`src/rtl/barrido_pkg.sv`:
```
// Shared definitions for the 4x4 keypad scanner: FSM states, row encodings and key lookup.
package barrido_pkg;

    typedef enum logic [1:0] {
        StScan,
        StDebPress,
        StHeld,
        StDebRel
    } estado_e;

    localparam logic [3:0] Fila0 = 4'b1000;
    localparam logic [3:0] Fila1 = 4'b0100;
    localparam logic [3:0] Fila2 = 4'b0010;
    localparam logic [3:0] Fila3 = 4'b0001;

    function automatic logic [3:0] siguiente_fila(input logic [3:0] fila);
        return {fila[0], fila[3:1]};
    endfunction

    // Position of a one-hot line counted from the MSB; rows and columns share the encoding.
    function automatic logic [1:0] indice(input logic [3:0] linea);
        logic [1:0] idx;
        case (linea)
            Fila0:   idx = 2'd0;
            Fila1:   idx = 2'd1;
            Fila2:   idx = 2'd2;
            default: idx = 2'd3;
        endcase
        return idx;
    endfunction

    function automatic logic [3:0] codigo_tecla(input logic [3:0] fila, input logic [3:0] col);
        logic [3:0] pos;
        logic [3:0] cod;
        pos = {indice(fila), indice(col)};
        case (pos)
            4'd0:  cod = 4'h1;
            4'd1:  cod = 4'h2;
            4'd2:  cod = 4'h3;
            4'd3:  cod = 4'hA;
            4'd4:  cod = 4'h4;
            4'd5:  cod = 4'h5;
            4'd6:  cod = 4'h6;
            4'd7:  cod = 4'hB;
            4'd8:  cod = 4'h7;
            4'd9:  cod = 4'h8;
            4'd10: cod = 4'h9;
            4'd11: cod = 4'hC;
            4'd12: cod = 4'hE;
            4'd13: cod = 4'h0;
            4'd14: cod = 4'hF;
            4'd15: cod = 4'hD;
        endcase
        return cod;
    endfunction

endpackage

```
`src/rtl/contador_estable.sv`:
```
// Saturating count of consecutive matching samples; ultimo_o flags that one more match
// reaches MAX, so the owner can act on the same edge.
module contador_estable #(
    parameter int unsigned MAX = 1
) (
    input  logic clk_i,
    input  logic rst_ni,
    input  logic clr_i,
    input  logic en_i,
    output logic ultimo_o
);

    localparam int unsigned W = (MAX > 1) ? $clog2(MAX) : 1;
    localparam logic [W-1:0] Tope = W'(MAX - 1);

    logic [W-1:0] cuenta_q, cuenta_d;

    always_comb begin
        cuenta_d = cuenta_q;
        if (clr_i) begin
            cuenta_d = '0;
        end else if (en_i && (cuenta_q != Tope)) begin
            cuenta_d = cuenta_q + W'(1);
        end
    end

    always_ff @(posedge clk_i) begin
        if (!rst_ni) begin
            cuenta_q <= '0;
        end else begin
            cuenta_q <= cuenta_d;
        end
    end

    assign ultimo_o = (cuenta_q == Tope);

endmodule

```
`src/rtl/barrido_teclado.sv`:
```
// 4x4 keypad scanner: rotates a one-hot row drive, debounces a single-column press and its
// release, and reports the accepted key code with a one-cycle pulse.
module barrido_teclado
    import barrido_pkg::*;
#(
    parameter int unsigned SCAN_TICKS      = 1000,
    parameter int unsigned DEBOUNCE_CYCLES = 50000
) (
    input  logic       clk,
    input  logic       rst_n,
    input  logic [3:0] columnas,
    output logic [3:0] filas,
    output logic [3:0] codigo,
    output logic       tecla_valida,
    output logic       presionada
);

    localparam int unsigned DwellW = (SCAN_TICKS > 1) ? $clog2(SCAN_TICKS) : 1;
    localparam logic [DwellW-1:0] DwellLast = DwellW'(SCAN_TICKS - 1);

    estado_e           state_q, state_d;
    logic [3:0]        filas_q, filas_d;
    logic [3:0]        col_q, col_d;
    logic [3:0]        codigo_q, codigo_d;
    logic              pulso_q, pulso_d;
    logic [DwellW-1:0] dwell_q, dwell_d;

    logic pres_en, pres_ultimo, pres_hit;
    logic rel_en, rel_ultimo, rel_hit;

    assign pres_en  = (state_q == StDebPress) && (columnas == col_q);
    assign pres_hit = pres_en && pres_ultimo;
    assign rel_en   = (state_q == StDebRel) && (columnas == 4'b0000);
    assign rel_hit  = rel_en && rel_ultimo;

    // Any non-matching cycle (including being in another state) restarts the count.
    contador_estable #(
        .MAX(DEBOUNCE_CYCLES)
    ) u_deb_press (
        .clk_i   (clk),
        .rst_ni  (rst_n),
        .clr_i   (!pres_en || pres_ultimo),
        .en_i    (pres_en),
        .ultimo_o(pres_ultimo)
    );

    contador_estable #(
        .MAX(DEBOUNCE_CYCLES)
    ) u_deb_rel (
        .clk_i   (clk),
        .rst_ni  (rst_n),
        .clr_i   (!rel_en || rel_ultimo),
        .en_i    (rel_en),
        .ultimo_o(rel_ultimo)
    );

    always_comb begin
        state_d  = state_q;
        filas_d  = filas_q;
        col_d    = col_q;
        codigo_d = codigo_q;
        pulso_d  = 1'b0;
        dwell_d  = '0;
        case (state_q)
            StScan: begin
                dwell_d = dwell_q + DwellW'(1);
                if (dwell_q == DwellLast) begin
                    dwell_d = '0;
                    if ($onehot(columnas)) begin
                        col_d   = columnas;
                        state_d = StDebPress;
                    end else begin
                        filas_d = siguiente_fila(filas_q);
                    end
                end
            end
            StDebPress: begin
                if (columnas != col_q) begin
                    state_d = StScan;
                end else if (pres_hit) begin
                    state_d  = StHeld;
                    codigo_d = codigo_tecla(filas_q, col_q);
                    pulso_d  = 1'b1;
                end
            end
            StHeld: begin
                if (columnas != col_q) begin
                    state_d = StDebRel;
                end
            end
            StDebRel: begin
                if (rel_hit) begin
                    state_d = StScan;
                    filas_d = siguiente_fila(filas_q);
                end else if (columnas == col_q) begin
                    state_d = StHeld;
                end
            end
            default: state_d = StScan;
        endcase
    end

    always_ff @(posedge clk) begin
        if (!rst_n) begin
            state_q  <= StScan;
            filas_q  <= Fila0;
            col_q    <= 4'b0000;
            codigo_q <= 4'b0000;
            pulso_q  <= 1'b0;
            dwell_q  <= '0;
        end else begin
            state_q  <= state_d;
            filas_q  <= filas_d;
            col_q    <= col_d;
            codigo_q <= codigo_d;
            pulso_q  <= pulso_d;
            dwell_q  <= dwell_d;
        end
    end

    assign filas        = filas_q;
    assign codigo       = codigo_q;
    assign tecla_valida = pulso_q;
    assign presionada   = (state_q == StHeld) || (state_q == StDebRel);

endmodule

```
`config.mk`:
```
export PLATFORM = ihp-sg13g2
export DESIGN_NAME = barrido_teclado
export DESIGN_NICKNAME = d
export VERILOG_FILES = /design/src/rtl/barrido_pkg.sv /design/src/rtl/contador_estable.sv /design/src/rtl/barrido_teclado.sv
export SDC_FILE = /design/constraint.sdc
export NUM_CORES = 1
export LEC_CHECK = 0
export BUFFER_PORTS_ARGS = -buffer_cell sg13g2_buf_2
export CAP_MARGIN = 30
export CORE_ASPECT_RATIO = 0.7
export CORE_UTILIZATION = 36
export CTS_BUF_LIST = sg13g2_buf_8
export DETAILED_ROUTE_END_ITERATION = 6
export PLACE_DENSITY_LB_ADDON = 0.08
export SLEW_MARGIN = 20
export SYNTH_ARGS = -nofsm -noshare
export SYNTH_HDL_FRONTEND = slang
export SYNTH_SLANG_ARGS = --single-unit
```
`constraint.sdc`:
```
create_clock -name clk -period 1.74 [get_ports clk]
set_input_delay 0.348 -clock clk [delete_from_list [all_inputs] [get_ports clk]]
set_output_delay 0.348 -clock clk [all_outputs]
set_load 0.005 [all_outputs]
```
Yosys cells after proc, flatten, opt, wreduce, memory -nomap -nowiden

Memory sizes are Yosys's and may differ from the RTL's. A register that Yosys moved wholly into a read port is not among the register bits.
Index checks and enable logic that the tools add are counted.

Add/subtract/negate cells: 6
Equal/unequal tests: 24
Mux-type cells: 21
Bitwise gates (word level): 4
Reductions and logical operators: 23

Operators with widths:

| cell                                                            | number |
|---|---|
| 16-bit by 1-bit adder with 16-bit output, second input constant | 2 |
| 16-bit == test, second input constant                           | 2 |
| 16-bit != test, second input constant                           | 2 |
| 2-bit two-way mux                                               | 13 |
| 4-bit two-way mux                                               | 3 |
| 2-bit case mux with 3 select lines                              | 2 |
| 10-bit by 1-bit adder with 10-bit output, second input constant | 1 |
| 10-bit == test, second input constant                           | 1 |
| 2-bit != test, second input constant                            | 5 |
| 4-bit by 2-bit == test with 1-bit output, second input constant | 2 |
| 4-bit by 3-bit == test with 1-bit output, second input constant | 2 |
| 4-bit == test, second input constant                            | 2 |
| 2-bit case mux with 4 select lines                              | 1 |
| 4-bit case mux with 2 select lines                              | 1 |
| 1-bit logical AND                                               | 6 |
| 3-bit AND reduction                                             | 2 |
| 3-bit OR reduction                                              | 2 |
| 5-bit AND reduction                                             | 1 |
| 1-bit by 1-bit adder with 2-bit output                          | 2 |
| 2-bit == test, second input constant                            | 2 |
| 4-bit == test                                                   | 1 |
| 4-bit zero test                                                 | 1 |
| 4-bit != test                                                   | 1 |
| 1-bit NOT                                                       | 4 |
| 12 further kinds                                                | 17 |

Register bits: 53
ROM bits: 64
Bits of input ports: 6
Output and inout port bits: 10
Memories: 1

Memory list:

| memory           | words | bits a word | rd ports | clocked after memory_dff | wr ports | line              | RTL |
|---|---|---|---|---|---|---|---|
| (name not given) | 16    | 4           | 1        | 1                        | 0        | barrido_pkg.sv:36 | `case (pos)` |

Logic depth before layout (Yosys ltp)

Gate-level depths: netlist of run 1.

Word-level depth: 6
Mapped depth: 8
Mapped depth without buffers: 6

Modules after synthesis

Synthesis of run 1 repeated with hierarchy kept, for this count alone.

Cells, all modules: 363
Area, all modules: 5867.7 um^2

Modules (own cells, without submodules):

| module           | times used | cells each | area an instance (um^2) |
|---|---|---|---|
| contador_estable | 2          | 91         | 1538.6 |
| barrido_teclado  | 1          | 181        | 2790.4 |

Least setup slack after synthesis of run 1

No wires, ideal clock.

Path kind: input-to-reg
Start: input columnas[3]
End: register filas_q[3] (netlist: filas[3])
Setup time: 0.123 ns
Data arrival time: 1.182 ns
Required time: 1.617 ns
Path slack: 0.435 ns
Stages on the path: 6
Buffers on the path: 0
Path through: nor4_1 -> and2_1 -> and4_1 -> mux2_1 -> mux2_1 -> nand2b_1

Longest elaborated chain between the ends: 5
Elaborated cells on any way between the ends: 9

Ends and longest elaborated chain:

| what                                                                                              | line                                         | RTL |
|---|---|---|
| start: declaration                                                                                | barrido_teclado.sv:11                        | `input logic [3:0] columnas,` |
| 1-bit by 1-bit adder with 2-bit output (implied by the code) or 4-bit zero test (tied branches)   | barrido_teclado.sv:69, barrido_teclado.sv:33 |  |
| 2-bit by 2-bit adder with 3-bit output (implied by the code) or 1-bit logical AND (tied branches) | barrido_teclado.sv:69, barrido_teclado.sv:33 |  |
| 3-bit by 1-bit == test with 1-bit output or 1-bit logical AND (tied branches)                     | barrido_teclado.sv:69, barrido_teclado.sv:34 |  |
| 2-bit != test (no source line)                                                                    | n/a                                          |  |
| 4-bit AND reduction (no source line) (*)                                                          | n/a                                          |  |
| end signal: assignment                                                                            | barrido_teclado.sv:106                       | `filas_q <= Fila0;` |
| end signal: assignment                                                                            | barrido_teclado.sv:113                       | `filas_q <= filas_d;` |
| end: declaration                                                                                  | barrido_teclado.sv:22                        | `logic [3:0] filas_q, filas_d;` |

Every way passes the cells marked *; elsewhere a longest branch is shown, timed or not.
A chain may end at the register's enable or synchronous reset.

Final worst setup path of run 1

Start: register u_deb_press.cuenta_q[12]
End: register codigo_q[3] (netlist: codigo[3])

Longest elaborated chain between the ends: 3

Ends and longest elaborated chain:

| what                                 | line                   | RTL |
|---|---|---|
| start: declaration                   | contador_estable.sv:16 | `logic [W-1:0] cuenta_q, cuenta_d;` |
| start signal: assignment             | contador_estable.sv:31 | `cuenta_q <= cuenta_d;` |
| 16-bit == test                       | contador_estable.sv:35 | `assign ultimo_o = (cuenta_q == Tope);` |
| 1-bit logical AND                    | barrido_teclado.sv:32  | `assign pres_hit = pres_en && pres_ultimo;` |
| 3-bit AND reduction (no source line) | n/a                    |  |
| end: declaration                     | barrido_teclado.sv:24  | `logic [3:0] codigo_q, codigo_d;` |

Every way passes these cells.

==> results of run 1 <==
==> cell usage after synthesis (all sizes together) <==
cell type and instances:
nor2 53, xor2 23, or3 2, and4 7
nand3 13, inv 8, or4 1, mux2 10
a21oi 7, nor2b 8, and3 5, nor3 10
nand4 12, dfrbpq 57, a21o 1, and2 17
buf 11, o21ai 6, nand2b 10, nor4 6
a22oi 2, or2 6, nand2 20, tiehi 1
xnor2 23, a221oi 1
==> registers in the layout, indices dropped and copies added, names as in the netlist <==
register              count
filas                     4
dwell_q                  10
col_q                     4
codigo                    4
tecla_valida              1
u_deb_rel.cuenta_q       16
u_deb_press.cuenta_q     16
state_q                   2
==> metrics by stage <==
stage / power (mW) / std cells / utilization [%]
2_1_floorplan: 1.82 / 376 / -
3_3_place_gp: 1.84 / 392 / 41.6
3_5_place_dp: 1.84 / 392 / 41.6
4_1_cts: 2.97 / 416 / 44.7
5_1_grt: 3.04 / 416 / 44.7
6_report: 2.94 / 416 / 44.7
==> cell families (layout without fill, tap and decap cells) <==
kind of cell / Yosys count / in the layout
xor+xnor: 46 / 46
mux: 10 / 10
simple gates: 170 / 170
other cells: 1 / 57
buf+inv: 19 / 59
compound gates: 17 / 17
flops: 57 / 57
==> power by group through the flow <==
stage	sequential (mW)	combinational [mW]	clock (mW)
after floorplan	1.80	0.0279	0
after global placement	1.80	0.0392	0
after detailed placement	1.80	0.0396	0
after CTS	1.78	0.0398	1.15
after global routing	1.78	0.0476	1.22
final	1.78	0.0406	1.12
==> cell type report <==
type,instances,area [µm²],area share [%]
inverters,8,43.5,0.675
clock buffers,17,401,6.22
repair buffers,27,223,3.46
tie cells,57,414,6.42
multi-input cells,243,2530,39.3
clock inverters,7,38.1,0.591
flip-flops and latches,57,2790,43.3
==> metal layers <==
layer   GRT usage (%)  up-vias
Metal4              0        0
Metal2           10.2      979
Metal3           8.70       12
Metal5              0        -
Metal1              -     1250
==> cells in the final DEF (no fill, tap or decap), types with 7 or more instances in the layout <==
cell type   n
buf_8      17
dfrbpq_1   57
and2_1     17
nor2b_1     8
xor2_1     23
buf_2      15
nor3_1      9
nand4_1    12
mux2_1     10
and4_1      7
tiehi      57
nand2_1    20
nor2_1     53
xnor2_1    23
nand2b_1   10
a21oi_1     7
inv_1      15
nand3_1    13
buf_1      12
==> critical path, cell delays in order, from the launching register on <==
cell      delay [ps]
dfrbpq_1         210
or2_1            120
nor4_1           230
nand3_1          220
nor3_2           260
nor2b_1          160
a21oi_1           80
==> path summary, 6_finish.rpt <==
kind	from	endpoint	slack [ps]	depth (start not counted)
worst max-delay path	u_deb_press.cuenta_q[12]	codigo[3]	320	6
worst max register to register	u_deb_press.cuenta_q[12]	codigo[3]	320	6
worst min register to register	dwell_q[0]	dwell_q[0]	290	1
worst min-delay path	dwell_q[0]	dwell_q[0]	290	1
==> flow_summary.yaml, run 1 <==
status:
  status: "complete, but fails checks"
  violations: "max-fanout violations"
finish:
  fin_area_um2: 6450
  nNetsFinal: 417
  antenna-diode-count: 0
  nFillCells: 898
  drive_above_1_share_pct: 8.17
  area_growth_syn_to_layout_pct: 17.6
floorplan:
  die_w_um: 183
  rows: 26
  start_util_pct: 38.0
  die-area_um2: 25200
  die_h_um: 138
  io_pins: 16
  taps: 0
  coreArea_um2: 14400
sta:
  setup_viol: 0
  drv_slew: 0
  slew_headroom_pct: 86.2
  whs_ps: 292
  min_period_over_period_pct: 81.3
  max_freq_mhz: 707
  tightest_slew_ps: 346
  hold_viol_final: 0
  finalCriticalPeriod_ps: 1420
  skew_ps: 4.10
  worst_slack_ps: 325
  drv_fanout: 1
  rsz0062_at_grt: "no"
  tns_ps: 0
synthesis:
  yosys.area_share.xor_xnor_pct: 12.2
  synth.ff_latch_count: 57
  synthSimpleGateAreaFrac_pct: 27.7
  yosysTopAreaCell: "dfrbpq_1"
  synthMuxAreaShare_pct: 3.31
  synth_top_area_share_pct: 50.9
  ys_types: 30
  yosys-top-cells-area: "dfrbpq_1 51%, nor2_1 7.0%, xnor2_1 6.1%, xor2_1 6.1%, mux2_1 3.3%"
  synth_comb_area_leader: "simple AND/OR/NAND/NOR gates"
  syn_inst: 320
  syn_avg_cell_area_um2: 17.1
  synth_compound_area_share_pct: 3.04
  netlist_area_um2: 5480
  synth-seq-area-share_pct: 50.9
  yosys_warnings: 1
route:
  avgViaCountPerCell: 5.39
  avgRoutedWirePerCell_um: 19.3
  metal3_length_mm: 4.00
  dr.pass1.iters: 4
  wl_metal2_mm: 3.98
  vias: 2241
  ant_nets: 0
  drt_wl_total_mm: 8.02
  wl_metal4_um: 43
  top_layer_used: "Metal4"
  drtIter0Drc: 70
  drc: 0
power_and_ir_drop:
  power.leakage_nw: 520
  pwr-share-comb_pct: 1.4
  clkPwrFrac_pct: 38.1
  peakVddDrop_uv: 3840
  pwr-share-seq_pct: 60.6
  intPower_mw: 2.51
  p_per_area_nw_per_um2: 456
  power_switching_mw: 0.431
  netSwitchingFraction_pct: 14.6
clocking:
  path_clk_slew_ps: 30
  clock_latency_ps: 220
  cts_tree: "built"
  cts_setup_buffers: 0
  holdBufCountCts: 0
  root_buffer: "buf_8"
  cts_resized: 0
  numCtsBuffers: 17
  h-tree-depth: 4
  clock-sinks: 57
  clockBufferDepth: 2
placement:
  place_area_um2: 6010
  hpwl_mm: 6.01
  gp_congestion: 0.437
  preCtsSetupSlack_ps: 190
  portBuffers: 15
critical_path:
  crit_required_ps: 1830
  critPathArrivalTime_ps: 1510
  worstSetupPathType: "reg2reg"
  path_max_fanout: 7
  cp-start-kind: "register"
  worst_setup_path_end_kind: "register"
grt:
  grt_pass1_wl_mm: 13.8
  grt_pass1_vias: 2463
  track_usage_pct: 4.70
  grt-ovfl-total: 0
  antenna_found_initial: 0
  grt_max_degree: 17
flow_run:
  max-cap-violations: 0
worst_hold_path:
  hold_path_class: "reg2reg"
Note: power is estimated with default switching activity, not from simulation.
==> run 2, diff against run 1 <==
Settings changed: ABC_AREA from default to 1.
Clock period 1.74 ns to 1.2 ns, I/O delays scaled along.
==> run 2 against run 1 <==
Effect of this change: the run ends with max-fanout violations, negative setup slack unresolved; critical path depth rose by 4; register-to-register slack got worse by 460 ps; first-iteration DRC count increased by 51%; die area is 3.9% lower; wire length rose by 17%; critical path type unchanged; critical endpoint is now u_deb_press.cuenta_q[14].
==> flow_summary.yaml, run 2 <==
power_and_ir_drop:
  peakVddDrop_uv: 8350
  p_per_area_nw_per_um2: 589
  fin_total_pwr_mw: 4.34
  power.leakage_nw: 443
finish:
  area_growth_syn_to_layout_pct: 41.4
  drive_above_1_share_pct: 24.5
  reg_top3: "u_deb_press.cuenta_q: 16 flops, u_deb_rel.cuenta_q: 16 flops, dwell_q: 10 flops"
  instances_no_fill: 548
  final_util_pct: 52.3
  antenna-diode-count: 0
  nNetsFinal: 541
  final_common_cell: "buf_1"
  most-common-layout-cells: "85 x buf_1, 57 x tiehi, 56 x inv_1"
grt:
  antenna_found_initial: 0
  grt_pass1_wl_mm: 14.9
  top_usage_layer: "Metal2"
  grtUsagemetal2_pct: 12.5
  grt_pass1_vias: 2733
  grt_max_degree: 17
  use_metal4_pct: 0
  track_usage_pct: 5.48
  grtUsagemetal3_pct: 9.67
  grt-ovfl-total: 0
critical_path:
  worstRegToRegCells: 10
  reg2reg_from: "u_deb_press.cuenta_q[1]"
  cp-start-kind: "register"
  path_max_fanout: 4
  regToRegEndpoint: "u_deb_press.cuenta_q[14]"
  worstSetupPathType: "reg2reg"
  critPathArrivalTime_ps: 1440
  ff2ff_setup_slack_ps: -130
  worst_setup_path_end_kind: "register"
  crit_required_ps: 1300
route:
  vias: 2648
  avgRoutedWirePerCell_um: 17.1
  avgViaCountPerCell: 4.83
  ant_nets: 0
  drt_wl_total_mm: 9.36
  dr.pass1.iters: 4
  drc: 0
  drtIter0Drc: 106
floorplan:
  io_pins: 16
  taps: 0
  die-area_um2: 24200
  rows: 26
  start_util_pct: 37.0
  die_w_um: 179
  die_h_um: 136
  coreArea_um2: 14100
synthesis:
  syn_avg_cell_area_um2: 15.0
  netlist_area_um2: 5210
  synth.most_common_cell: "dfrbpq_1"
  ys_types: 28
  synth-seq-area-share_pct: 53.6
  yosys_warnings: 1
  synth_top_area_share_pct: 53.6
  yosys-top-cells-area: "dfrbpq_1 54%, nor2_1 7.7%, nor3_1 5.9%, inv_1 5.3%, nand2_1 4.7%"
  ys.flop_type: "dfrbpq_1"
  yosysTopAreaCell: "dfrbpq_1"
  syn_inst: 347
  synth_common_cells: "57 x dfrbpq_1, 55 x nor2_1, 51 x inv_1, 34 x nand2_1, 34 x nor3_1"
  synth.ff_latch_count: 57
placement:
  preCtsSetupSlack_ps: -137
  dp.cells: 496
  portBuffers: 15
  gp_congestion: 0.443
  hpwl_mm: 6.60
sta:
  drv_slew: 0
  rsz0062_at_grt: "yes"
  tns_ps: -1280
  setup_viol: 25
  hold_viol_final: 0
  max_freq_mhz: 749
  tightest_slew_ps: 237
  slew_headroom_pct: 90.5
  finalCriticalPeriod_ps: 1330
  skew_ps: 4.20
  min_period_over_period_pct: 111
  drv_fanout: 1
  worst_slack_ps: -134
worst_hold_path:
  hp-start: "rst_n"
  whs_endpoint: "codigo[3]"
  holdPathStages: 3
  hold_path_class: "in2reg"
clocking:
  clockBufferDepth: 2
  clock-sinks: 57
  numCtsBuffers: 17
  cts_tree: "built"
  clock_latency_ps: 230
  h-tree-depth: 4
  root_buffer: "buf_8"
  path_clk_slew_ps: 30
flow_run:
  max-cap-violations: 0
status:
  violations: "max-fanout violations, negative setup slack"
  status: "complete, but fails checks"
==> run 2: cell types whose count changed after synthesis, sizes merged, moves of 8 or more <==
cell,change
inv,+43
nor3,+28
xor2,-22
nand2,+20
xnor2,-19
a21oi,+15
and2,-15
o21ai,+15
mux2,-10
nand2b,-8
==> run 2: power by group <==
group | internal [mW] | switching [mW] | total [mW]
Clock | 1.07 | 0.616 | 1.68
Combinational | 0.0233 | 0.0507 | 0.0741
Sequential | 2.58 | 0.00264 | 2.58
==> run 2: cell type report <==
class | count | area (µm²)
timing repair buffer | 117 | 985
clock buffer | 17 | 401
sequential | 57 | 2810
clock inverter | 15 | 81.6
multi-input combinational | 234 | 2370
fill | 868 | 6700
tie | 57 | 414
inverter | 51 | 303
==> run 2: how the worst max path moves through the flow <==
stage	startpoint	end	cells past startpoint
3_3_place_gp	columnas[3]	u_deb_press.cuenta_q[12]	9
4_1_cts	u_deb_press.cuenta_q[1]	u_deb_press.cuenta_q[14]	9
5_1_grt	u_deb_press.cuenta_q[1]	u_deb_press.cuenta_q[14]	10
6_report	u_deb_press.cuenta_q[1]	u_deb_press.cuenta_q[14]	10
2_1_floorplan	u_deb_rel.cuenta_q[1]	u_deb_rel.cuenta_q[15]	15
3_5_place_dp	u_deb_press.cuenta_q[1]	u_deb_press.cuenta_q[14]	9
==> run 2: cells by family after synthesis <==
logic type      after synthesis  share of synthesized area (%)
xor+xnor                      5                           1.39
flops                        57                           53.6
other cells                   1                          0.139
buf+inv                      55                           5.93
simple gates                183                           30.7
compound gates               46                           8.15
==> run 2: through the flow <==
step	hold WS [ps]	cell area, µm²
final	262	7360
after global routing	266	7360
after CTS	254	7030
after detailed placement	296	6380
after global placement	292	6380
after floorplan	246	5640
==> run 2: what timing repair did <==
| item | in CTS | in global routing |
|---|---|---|
| resized for setup | 19 | 61 |
| setup buffers | 11 | 21 |
| pin swaps | 10 | 20 |
| endpoints found under the setup margin | 22 | 49 |
| hold buffers | 0 | 0 |
==> run 2: metal layers <==
metal / wire length [µm] / up-vias
Metal4: 97 / 0
Metal5: 0 / -
Metal1: - / 1525
Metal2: 5040 / 1106
Metal3: 4220 / 17
==> run 2: worst max-delay path, cell delays in order, from the launching register on <==
cell	delay, ps
dfrbpq_2	190
nand2_2	60
nor3_2	100
buf_2	100
nand4_1	140
nor3_2	110
nand4_1	150
nor3_2	150
buf_1	110
o21ai_1	60
nor2b_1	50
